File: src/rtl/wb_arbiter.sv
// Writeback arbiter: merges ALU and load results into one in-order queue and
// drains one entry per cycle onto the register file write port.
module wb_arbiter #(
  parameter int unsigned DEPTH  = 4,
  parameter int unsigned DATA_W = 32
) (
  input  logic                     clk,
  input  logic                     rst,
  input  logic                     alu_valid,
  output logic                     alu_ready,
  input  logic [4:0]               alu_rd,
  input  logic [DATA_W-1:0]        alu_data,
  input  logic                     mem_valid,
  output logic                     mem_ready,
  input  logic [4:0]               mem_rd,
  input  logic [DATA_W-1:0]        mem_data,
  input  logic                     wb_stall,
  output logic                     write_enable,
  output logic [4:0]               write_reg,
  output logic [DATA_W-1:0]        wb_data,
  output logic [31:0]              pending,
  output logic [$clog2(DEPTH):0]   fifo_count
);

  localparam int unsigned PtrW = $clog2(DEPTH);
  localparam int unsigned CntW = PtrW + 1;

  logic [4:0]        rd_mem   [DEPTH];
  logic [DATA_W-1:0] data_mem [DEPTH];

  logic [PtrW-1:0] wr_ptr_q, wr_ptr_d;
  logic [PtrW-1:0] rd_ptr_q, rd_ptr_d;
  logic [CntW-1:0] count_q, count_d;

  logic              full, empty;
  logic              push_mem, push_alu, push, pop;
  logic [4:0]        push_rd;
  logic [DATA_W-1:0] push_data;
  logic [DEPTH-1:0]  occupied;

  assign full  = (count_q == CntW'(DEPTH));
  assign empty = (count_q == '0);

  // Ready never looks at this cycle's pop, so a full queue stalls producers
  // for a cycle even when it drains.
  assign mem_ready = !rst && !full;
  assign alu_ready = !rst && !full && !mem_valid;

  assign push_mem  = mem_valid && mem_ready;
  assign push_alu  = alu_valid && alu_ready;
  assign push_rd   = push_mem ? mem_rd : alu_rd;
  assign push_data = push_mem ? mem_data : alu_data;
  // Writes to x0 are acknowledged but dropped.
  assign push      = (push_mem || push_alu) && (push_rd != 5'd0);
  assign pop       = !rst && !empty && !wb_stall;

  always_comb begin
    wr_ptr_d = wr_ptr_q;
    rd_ptr_d = rd_ptr_q;
    count_d  = count_q;
    if (push) wr_ptr_d = wr_ptr_q + PtrW'(1);
    if (pop)  rd_ptr_d = rd_ptr_q + PtrW'(1);
    unique case ({push, pop})
      2'b10:   count_d = count_q + CntW'(1);
      2'b01:   count_d = count_q - CntW'(1);
      default: count_d = count_q;
    endcase
  end

  always_ff @(posedge clk) begin
    if (rst) begin
      wr_ptr_q <= '0;
      rd_ptr_q <= '0;
      count_q  <= '0;
    end else begin
      wr_ptr_q <= wr_ptr_d;
      rd_ptr_q <= rd_ptr_d;
      count_q  <= count_d;
    end
  end

  // Payload storage needs no reset; occupancy is tracked by the pointers.
  always_ff @(posedge clk) begin
    if (!rst && push) begin
      rd_mem[wr_ptr_q]   <= push_rd;
      data_mem[wr_ptr_q] <= push_data;
    end
  end

  always_comb begin
    occupied = '0;
    for (int i = 0; i < int'(DEPTH); i++) begin
      logic [PtrW-1:0] offset;
      offset = PtrW'(i) - rd_ptr_q;
      occupied[i] = ({1'b0, offset} < count_q);
    end
  end

  always_comb begin
    pending = '0;
    for (int i = 0; i < int'(DEPTH); i++) begin
      if (occupied[i]) pending[rd_mem[i]] = 1'b1;
    end
    pending[0] = 1'b0;
    if (rst) pending = '0;
  end

  always_comb begin
    write_enable = pop;
    write_reg    = '0;
    wb_data      = '0;
    if (pop) begin
      write_reg = rd_mem[rd_ptr_q];
      wb_data   = data_mem[rd_ptr_q];
    end
  end

  assign fifo_count = count_q;

endmodule

File: config.mk
export PLATFORM = asap7
export DESIGN_NAME = wb_arbiter
export DESIGN_NICKNAME = d
export VERILOG_FILES = /design/src/rtl/wb_arbiter.sv
export SDC_FILE = /design/constraint.sdc
export NUM_CORES = 1
export LEC_CHECK = 0
export ABC_CLOCK_PERIOD_IN_PS = 340
export BUFFER_PORTS_ARGS = -buffer_cell BUFx2_ASAP7_75t_R
export CORE_AREA = 1 1 26 13.8
export CORNER = TC
export DETAILED_ROUTE_END_ITERATION = 6
export DIE_AREA = 0 0 27 14.8
export GPL_TIMING_DRIVEN = 0
export PLACE_DENSITY_LB_ADDON = 0.12
export SLEW_MARGIN = 15
export SYNTH_ARGS = -nofsm -noshare
export SYNTH_HDL_FRONTEND = slang
export SYNTH_SLANG_ARGS = --single-unit
File: constraint.sdc
# times in ps, capacitances in fF
create_clock -name clk -period 340 [get_ports clk]
set_input_delay 17 -clock clk [delete_from_list [all_inputs] [get_ports clk]]
set_output_delay 17 -clock clk [all_outputs]
set_load 0.5 [all_outputs]
==> flow_metrics.env, run 1 <==
export IMPL_relSlewSlack_pct=75.7
export IMPL_die_area_um2=400
export IMPL_worst_hold_slack_ps=5.83
export IMPL_start_util_pct=41.8
export IMPL_worstPathMaxFanout=7
export IMPL_synth_nets=1165
export IMPL_cts_max_path_buffers=2
export IMPL_port_buffer_count=151
export IMPL_dp_hpwl_um=2790
export IMPL_gp_congestion=0.664
export IMPL_setup_violations=31
export IMPL_wl_um=3780
export IMPL_drive_gt1_share_pct=52.1
export IMPL_cts_tree="built"
export IMPL_synth_comb_area_leader="compound AO/OA/AOI/OAI gates"
export IMPL_drcViolationCount=0
export IMPL_dp_cells=1331
export IMPL_cts_max_level=4
export IMPL_grt_pass1_wl_um=5600
export IMPL_status="finished with violations"
export IMPL_numCtsBuffers=17
export IMPL_io_pins=154
export IMPL_wl_m3_um=1460
export IMPL_fin_skew_ps=9.34
export IMPL_dr_wl_m4_um=531
export IMPL_powerDensity_mw_per_mm2=14900
export IMPL_synth_seq_cells=157
export IMPL_endpoint_kind="output port"
export IMPL_maxSlewViolCount=0
export IMPL_p_leak_uw=0.161
export IMPL_grt_max_degree=17
export IMPL_min_path_type="primary input to flip-flop"
export IMPL_die_width_um=27
export IMPL_seq_area_frac_synth_pct=34.6
export IMPL_hold_viol_final=0
export IMPL_yosys_area_share_xor_xnor_pct=0.484
export IMPL_routed_via_count=11549
export IMPL_clk_pin_slew_ps=13
export IMPL_period_minus_slack_ps=384
export IMPL_drt_iter0_drc=318
export IMPL_violations="negative setup slack"
export IMPL_cts_root_buf="BUFx8"
export IMPL_post_route_period_util_pct=113
export IMPL_cap_violations=0
export IMPL_nNetsFinal=1395
export IMPL_track_usage_pct=11.4
export IMPL_start_kind="flip-flop"
export IMPL_worst_r2r_cell_count=9
export IMPL_rows=47
export IMPL_tightest_slew_ps=77.6
export IMPL_clock_sinks=157
export IMPL_final_cells=1421
export IMPL_synth_adder_area_share_pct=0.0991
export IMPL_tns_ps=-1127
export IMPL_final_util_pct=50.6
export IMPL_wire_per_inst_um=2.66
export IMPL_cp_arrival_ps=367
export IMPL_holdPathStages=4
export IMPL_grt_overflow=0
export IMPL_die_y_um=14.8
export IMPL_num_antenna_cells=0
export IMPL_syn_cell_area_um2=132
export IMPL_rsz0062_at_grt="true"
export IMPL_dr_pass1_iters=4
export IMPL_viasPerCell=8.13
export IMPL_synthSimpleGateAreaFrac_pct=23.4
export IMPL_post_route_worst_setup_slack_ps=-44.3
export IMPL_irDropWorstVdd_mv=5.34
export IMPL_postSynthCellCount=1086
export IMPL_ant_nets=0
export IMPL_yosysWarnings=1
export IMPL_avgSynthCellArea_um2=0.122
export IMPL_syn2layout_area_growth_pct=20.9
export IMPL_grt_pass1_vias=10272
export IMPL_timing_fmax_mhz=2600
export IMPL_clkLatencyLatePin_ps=81
export IMPL_required_ps=323
export IMPL_crit_type="flip-flop to output port"
export IMPL_ys_types=34
export IMPL_nFillCells=1710
export IMPL_core_um2=317
export IMPL_wl_m2_um=1670
export IMPL_fin_total_pwr_uw=2390
export IMPL_synth_compound_area_share_pct=32.1
## synth_stat cells
master / number / area share (%)
XNOR2x2: 4 / 0.48
AOI21x1: 1 / 0.088
OR3x1: 3 / 0.20
BUFx3: 12 / 0.79
BUFx6f: 14 / 1.5
OR2x2: 1 / 0.066
AND3x1: 37 / 2.4
OR5x1: 7 / 0.62
MAJx2: 1 / 0.099
BUFx4f: 1 / 0.088
AO221x1: 4 / 0.44
AO222x2: 17 / 2.2
TIELOx1: 1 / 0.033
OA21x2: 192 / 15
OR4x1: 1 / 0.077
AO211x2: 1 / 0.18
OAI21x1: 3 / 0.26
NOR2x1: 13 / 0.86
AO32x1: 40 / 3.5
OA22x2: 1 / 0.11
AO21x1: 53 / 3.5
BUFx2: 61 / 3.4
AND5x1: 1 / 0.088
INVx2: 1 / 0.044
AND2x2: 51 / 3.4
BUFx12f: 2 / 0.40
INVx3: 1 / 0.055
NAND2x1: 226 / 15
INVx1: 92 / 3.0
OA211x2: 78 / 6.9
AND4x1: 5 / 0.39
DFFHQNx1: 157 / 35
NOR3x1: 3 / 0.36
AO33x2: 1 / 0.11
## per-layer routing
layer / vias to the layer above / part of all wire (%) / track usage, %
M7: - / 0 / 0
M6: 0 / 0.026 / 0
M5: 4 / 3.3 / 2.66
M4: 169 / 14 / 4.90
M3: 983 / 39 / 18.3
M2: 6161 / 44 / 30.3
M1: 4232 / - / -
## final cells by class
type	count	area (um2)	area share, %
inverter	94	4.18	2.61
clock buffer	26	6.63	4.14
sequential	157	45.8	28.6
clock inverter	4	0.292	0.182
multi-input combinational	744	75.1	46.9
timing repair buffer	212	16.2	10.1
buffer	89	9.11	5.69
tap	94	2.74	1.71
tie	1	0.0437	0.0273
## path summary, 6_finish.rpt
kind	startpoint	endpoint	slack, ps
hold reg to reg	data_mem[2][16]	data_mem[2][16]	66
hold / removal	mem_data[16]	data_mem[3][16]	6
setup / recovery	rd_ptr_q[0]	pending[20]	-44
setup reg to reg	fifo_count[1]	data_mem[3][15]	11
## layout by cell type, fill, tap and decap left out, types with 2 or more instances in the layout
cell,synthesis,layout
OA21x2,192,192
BUFx12f,2,4
OA211x2,78,78
AND4x1,5,4
BUFx4f,1,9
AO221x1,4,4
INVx3,1,5
AND3x1,37,36
NOR2x1,13,10
NOR3x2,0,2
OR3x1,3,3
OAI21x1,3,3
BUFx16f,0,16
AND2x4,0,3
AND2x2,51,48
NOR2x2,0,3
AO32x1,40,40
AO222x2,17,17
BUFx2,61,224
AO21x1,53,52
BUFx6f,14,23
BUFx3,12,48
NAND2x1,226,225
OR5x1,7,7
DFFHQNx1,157,157
INVx1,92,90
XNOR2x2,4,4
INVx2,1,3
## state kept, by name (all words and copies together) (netlist names), named ones only
register / flops
fifo_count: 3
data_mem: 128
wr_ptr_q: 2
rd_mem: 20
rd_ptr_q: 2
## cells by family after synthesis
| group | Yosys count |
|---|---|
| XOR/XNOR | 4 |
| buffers and inverters | 184 |
| AND/OR/NAND/NOR | 348 |
| adder cells (fa/ha/maj) | 1 |
| flip-flops | 157 |
| AO/OA/AOI/OAI | 391 |
| other | 1 |
## per-stage QoR
| stage | worst slack, ps | instance area, um2 |
|---|---|---|
| 2_1_floorplan | 32.1 | 132 |
| 3_3_place_gp | 10.6 | 146 |
| 3_5_place_dp | 8.11 | 146 |
| 4_1_cts | -45.3 | 159 |
| 5_1_grt | -52.7 | 160 |
| 6_report | -44.3 | 160 |
## report_power, final
part	internal [uW]	switching [uW]
Clock	407	232
Sequential	847	144
Combinational	434	325
## timing repair
action,4_1_cts,5_1_grt
endpoints found under the hold margin,148,0
hold buffers,42,0
setup buffers,13,5
resized for setup,55,13
pin swaps,15,18
setup endpoints to repair,69,172
gates cloned,0,1
## critical path: stages, from the launching register on
cell and delay (ps):
DFFHQNx1 68, BUFx3 27, NOR2x1 11, MAJx2 30, OA211x2 44, AO33x2 45, AO222x2 41, BUFx3 19
Power figures use the tool's default switching activity.
==> run 2: changes to the inputs <==
- CORE_AREA: 1 1 26 13.8 -> 1 1 22.5 12
- DIE_AREA: 0 0 27 14.8 -> 0 0 23.5 13
==> flow_metrics.env, run 2 (same netlist as run 1, synthesis figures left out) <==
export IMPL_ant_nets=0
export IMPL_holdPathStages=4
export IMPL_nNetsFinal=1428
export IMPL_grt_pass1_wl_um=5290
export IMPL_clkLatencyLatePin_ps=79
export IMPL_tightest_slew_ps=75.4
export IMPL_pwr_share_clk_pct=27.1
export IMPL_violations="negative setup slack"
export IMPL_drt_iter0_drc=374
export IMPL_post_route_worst_setup_slack_ps=-46.7
export IMPL_cts_max_level=4
export IMPL_irDropWorstVdd_mv=7.83
export IMPL_grt_pass1_vias=10117
export IMPL_grt_overflow=0
export IMPL_cts_tree="built"
export IMPL_port_buffer_count=151
export IMPL_cts_max_path_buffers=2
export IMPL_wl_um=3690
export IMPL_comb_power_share_pct=32.5
export IMPL_viasPerCell=8.16
export IMPL_clk_pin_slew_ps=13
export IMPL_final_common_cell="BUFx2"
export IMPL_fin_total_pwr_uw=2510
export IMPL_grt_max_degree=17
export IMPL_required_ps=323
export IMPL_cp_arrival_ps=370
export IMPL_nFillCells=1178
export IMPL_final_cells=1441
export IMPL_track_usage_pct=13.8
export IMPL_switching_share_pct=29.2
export IMPL_dp_cells=1317
export IMPL_endpoint_kind="output port"
export IMPL_p_seq_share_pct=40.4
export IMPL_io_pins=154
export IMPL_die_y_um=13
export IMPL_place_ws_ps=7.46
export IMPL_fin_skew_ps=6.28
export IMPL_drcViolationCount=0
export IMPL_timing_fmax_mhz=2590
export IMPL_worst_hold_slack_ps=6.94
export IMPL_post_route_period_util_pct=114
export IMPL_switching_power_uw=734
export IMPL_routed_via_count=11765
export IMPL_powerDensity_mw_per_mm2=14800
export IMPL_start_kind="flip-flop"
export IMPL_clock_sinks=157
export IMPL_relSlewSlack_pct=76.4
export IMPL_hold_viol_final=0
export IMPL_setup_violations=95
export IMPL_start_util_pct=57.2
export IMPL_core_um2=232
export IMPL_min_path_type="primary input to flip-flop"
export IMPL_dp_hpwl_um=2590
export IMPL_crit_type="flip-flop to output port"
export IMPL_cap_violations=0
export IMPL_rows=40
export IMPL_die_width_um=23.5
export IMPL_worst_r2r_cell_count=11
export IMPL_drive_gt1_share_pct=57.3
export IMPL_wire_per_inst_um=2.56
export IMPL_numCtsBuffers=17
export IMPL_die_area_um2=306
export IMPL_top_register="data_mem"
export IMPL_final_cell_mix="BUFx2 (213), OA21x2 (192), NAND2x1 (169)"
export IMPL_status="finished with violations"
export IMPL_worstPathMaxFanout=8
export IMPL_dr_pass1_iters=4
export IMPL_cts_root_buf="BUFx8"
export IMPL_largest_reg_flops=128
export IMPL_syn2layout_area_growth_pct=28.0
export IMPL_p_leak_uw=0.181
export IMPL_num_antenna_cells=0
export IMPL_period_minus_slack_ps=387
export IMPL_rsz0062_at_grt="true"
export IMPL_maxSlewViolCount=0
export IMPL_p_int_uw=1780
export IMPL_gp_congestion=0.673
## run 2: changes by cell type in the layout (fill, tap and decap cells not counted), sizes merged
cell  delta
BUF     +37
INV      -3
## run 2: timing repair
item / CTS / global route
hold buffers: 41 / 0
setup buffers: 11 / 27
endpoints found under the setup margin: 69 / 176
pin swaps: 9 / 19
cloned: 1 / 16
resized for setup: 64 / 133
hold endpoints to repair: 143 / 0
## run 2: cell type report
cell class	count	area [um2]	share of cell area (%)
Buffer	88	10.1	5.93
Clock buffer	30	7.41	4.37
Clock inverter	1	0.0729	0.0430
Inverter	94	4.21	2.49
Multi-Input combinational cell	744	78.4	46.3
Sequential cell	157	45.8	27.0
Tap cell	80	2.33	1.38
Tie cell	1	0.0437	0.0258
Timing Repair Buffer	246	21.2	12.5
## run 2: worst max-delay path, stage by stage (launching register included)
cell      delay [ps]
DFFHQNx1          62
BUFx6f            25
OA22x2            23
OA21x2            33
NOR3x1            40
AO32x1            45
AO222x2           39
BUFx2             19
## run 2: path summary, 6_finish.rpt
kind         slack [ps]           start               to
max                 -47   fifo_count[1]      pending[25]
min                   7     mem_data[9]   data_mem[0][9]
max reg2reg         -10   fifo_count[1]  data_mem[0][15]
min reg2reg          65  data_mem[2][0]   data_mem[2][0]
## run 2: per-layer routing
layer	wire (um)	track usage [%]
M6	22	0.217
M2	1420	35.9
M3	1430	21.9
M7	0	0
M5	110	3.11
M4	713	7.04
## run 2: power groups by stage
stage | clock network, uW | logic (uW) | registers, uW
2_1_floorplan | 0 | 619 | 988
3_3_place_gp | 0 | 705 | 1000
3_5_place_dp | 0 | 711 | 1000
4_1_cts | 678 | 744 | 991
5_1_grt | 699 | 849 | 1020
6_report | 680 | 817 | 1010
## run 2: stage by stage
step	utilization (%)	cell area, um2	TNS [ps]
after global routing	73.2	170	-2557
after floorplan	-	132	0
after CTS	68.7	159	-975
after detailed placement	63.0	146	0
final	73.2	170	-1537
after global placement	63.0	146	0
==> run 3: changes to the inputs <==
- RECOVER_POWER: unset -> 50
==> flow_metrics.env, run 3 (same netlist as run 1, synthesis figures left out) <==
export IMPL_status="finished with violations"
export IMPL_violations="negative setup slack"
export IMPL_setup_violations=155
export IMPL_maxSlewViolCount=0
export IMPL_grt_overflow=0
export IMPL_p_leak_uw=0.180
export IMPL_port_buffer_count=151
export IMPL_die_width_um=23.5
export IMPL_slowest_stage="DFFHQNx1"
export IMPL_grt_pass1_vias=10117
export IMPL_nNetsFinal=1428
export IMPL_clkLatencyLatePin_ps=79
export IMPL_crit_type="flip-flop to output port"
export IMPL_wire_per_inst_um=2.57
export IMPL_start_kind="flip-flop"
export IMPL_post_route_period_util_pct=114
export IMPL_irDropWorstVdd_mv=7.83
export IMPL_post_route_worst_setup_slack_ps=-49.1
export IMPL_io_pins=154
export IMPL_grt_pass1_wl_um=5290
export IMPL_die_y_um=13
export IMPL_ant_nets=0
export IMPL_worstReg2RegEnd="data_mem[3][11]"
export IMPL_holdPathStages=3
export IMPL_timing_fmax_mhz=2570
export IMPL_cts_max_path_buffers=2
export IMPL_start_util_pct=57.2
export IMPL_worst_r2r_cell_count=10
export IMPL_final_cells=1441
export IMPL_cap_violations=0
export IMPL_cts_max_level=4
export IMPL_crit_reg2reg_launch="fifo_count[1]"
export IMPL_gp_congestion=0.673
export IMPL_worstPathMaxFanout=8
export IMPL_final_util_pct=73.1
export IMPL_clock_sinks=157
export IMPL_cts_tree="built"
export IMPL_nFillCells=1185
export IMPL_syn2layout_area_growth_pct=27.8
export IMPL_tightest_slew_ps=76.5
export IMPL_whs_endpoint="rd_mem[0][4]"
export IMPL_viasPerCell=8.26
export IMPL_drcViolationCount=0
export IMPL_top_register="data_mem"
export IMPL_num_antenna_cells=0
export IMPL_rows=40
export IMPL_numCtsBuffers=17
export IMPL_crit_chain="BUFx3 -> OA22x2 -> OA21x2 -> NOR3x1 -> AO32x1 -> AO222x2 -> BUFx2"
export IMPL_clk_pin_slew_ps=12
export IMPL_track_usage_pct=13.8
export IMPL_final_cell_mix="BUFx2 (219), OA21x2 (192), NAND2x1 (170)"
export IMPL_slowest_delay_ps=62
export IMPL_rsz0062_at_grt="true"
export IMPL_drive_gt1_share_pct=57.2
export IMPL_dp_cells=1317
export IMPL_worst_hold_slack_ps=5.25
export IMPL_startpoint="rd_ptr_q[1]"
export IMPL_fin_skew_ps=6.18
export IMPL_hold_viol_final=0
export IMPL_relSlewSlack_pct=76.1
export IMPL_cts_root_buf="BUFx8"
export IMPL_hp_start="alu_rd[4]"
export IMPL_period_minus_slack_ps=389
export IMPL_routed_via_count=11901
export IMPL_grt_max_degree=17
export IMPL_dp_hpwl_um=2590
export IMPL_endpoint_kind="output port"
export IMPL_drt_iter0_drc=334
export IMPL_required_ps=323
export IMPL_largest_reg_flops=128
export IMPL_final_common_cell="BUFx2"
export IMPL_reg2reg_slack_ps=-20
export IMPL_die_area_um2=306
export IMPL_cp_arrival_ps=372
export IMPL_core_um2=232
export IMPL_powerDensity_mw_per_mm2=14800
export IMPL_wl_um=3700
export IMPL_min_path_type="primary input to flip-flop"
export IMPL_dr_pass1_iters=4
==> run 3: what timing repair did <==
item	CTS	global route
setup buffers	11	27
pin swaps	9	19
endpoints found under the hold margin	143	0
gates cloned	1	16
gates resized for setup	64	133
hold buffers	41	0
endpoints found under the setup margin	69	176
==> run 3: worst max-delay path by stage <==
stage,end,slack (ps),depth (start not counted)
detailed placement,data_mem[3][11],7,9
floorplan,data_mem[3][10],32,9
CTS,pending[9],-45,7
global route,pending[9],-57,7
finish,pending[25],-49,7
global placement,data_mem[3][11],9,9
==> run 3: routing by layer <==
metal  vias to the layer above  track usage [%]  routed length (um)
M3                        1232             21.9                1430
M7                           -                0                   0
M6                           0            0.217                  19
M2                        6173             35.9                1410
M5                          22             3.11                 109
M1                        4300                -                   -
M4                         174             7.04                 724
==> run 3: final cells by class <==
type	instances	area [um2]	area share, %
multi-input combinational	744	78.3	46.3
sequential	157	45.8	27.1
timing repair buffer	246	21.1	12.5
buffer	88	9.99	5.90
clock buffer	30	7.41	4.38
inverter	94	4.21	2.49
tap	80	2.33	1.38
clock inverter	1	0.0729	0.0431
tie	1	0.0437	0.0258
==> run 3: stage by stage <==
stage	power, uW	setup slack (ps)	area, um2	TNS (ps)
finish	2510	-49.1	169	-2355
CTS	2410	-44.7	159	-975
global route	2570	-57.1	169	-4120
global placement	1710	8.87	146	0
detailed placement	1710	7.46	146	0
floorplan	1610	32.1	132	0
==> run 3: power breakdown <==
group	switching [uW]	total (uW)	internal, uW
Sequential	167	1010	848
Clock	231	680	448
Combinational	335	814	479
Total	733	2510	1770
==> run 3: worst max-delay path: cells and delay by family (launching register included) <==
kind / cells / cell delay [ps]
buf+inv: 2 / 46
simple gates: 1 / 41
compound gates: 4 / 140
flops: 1 / 62
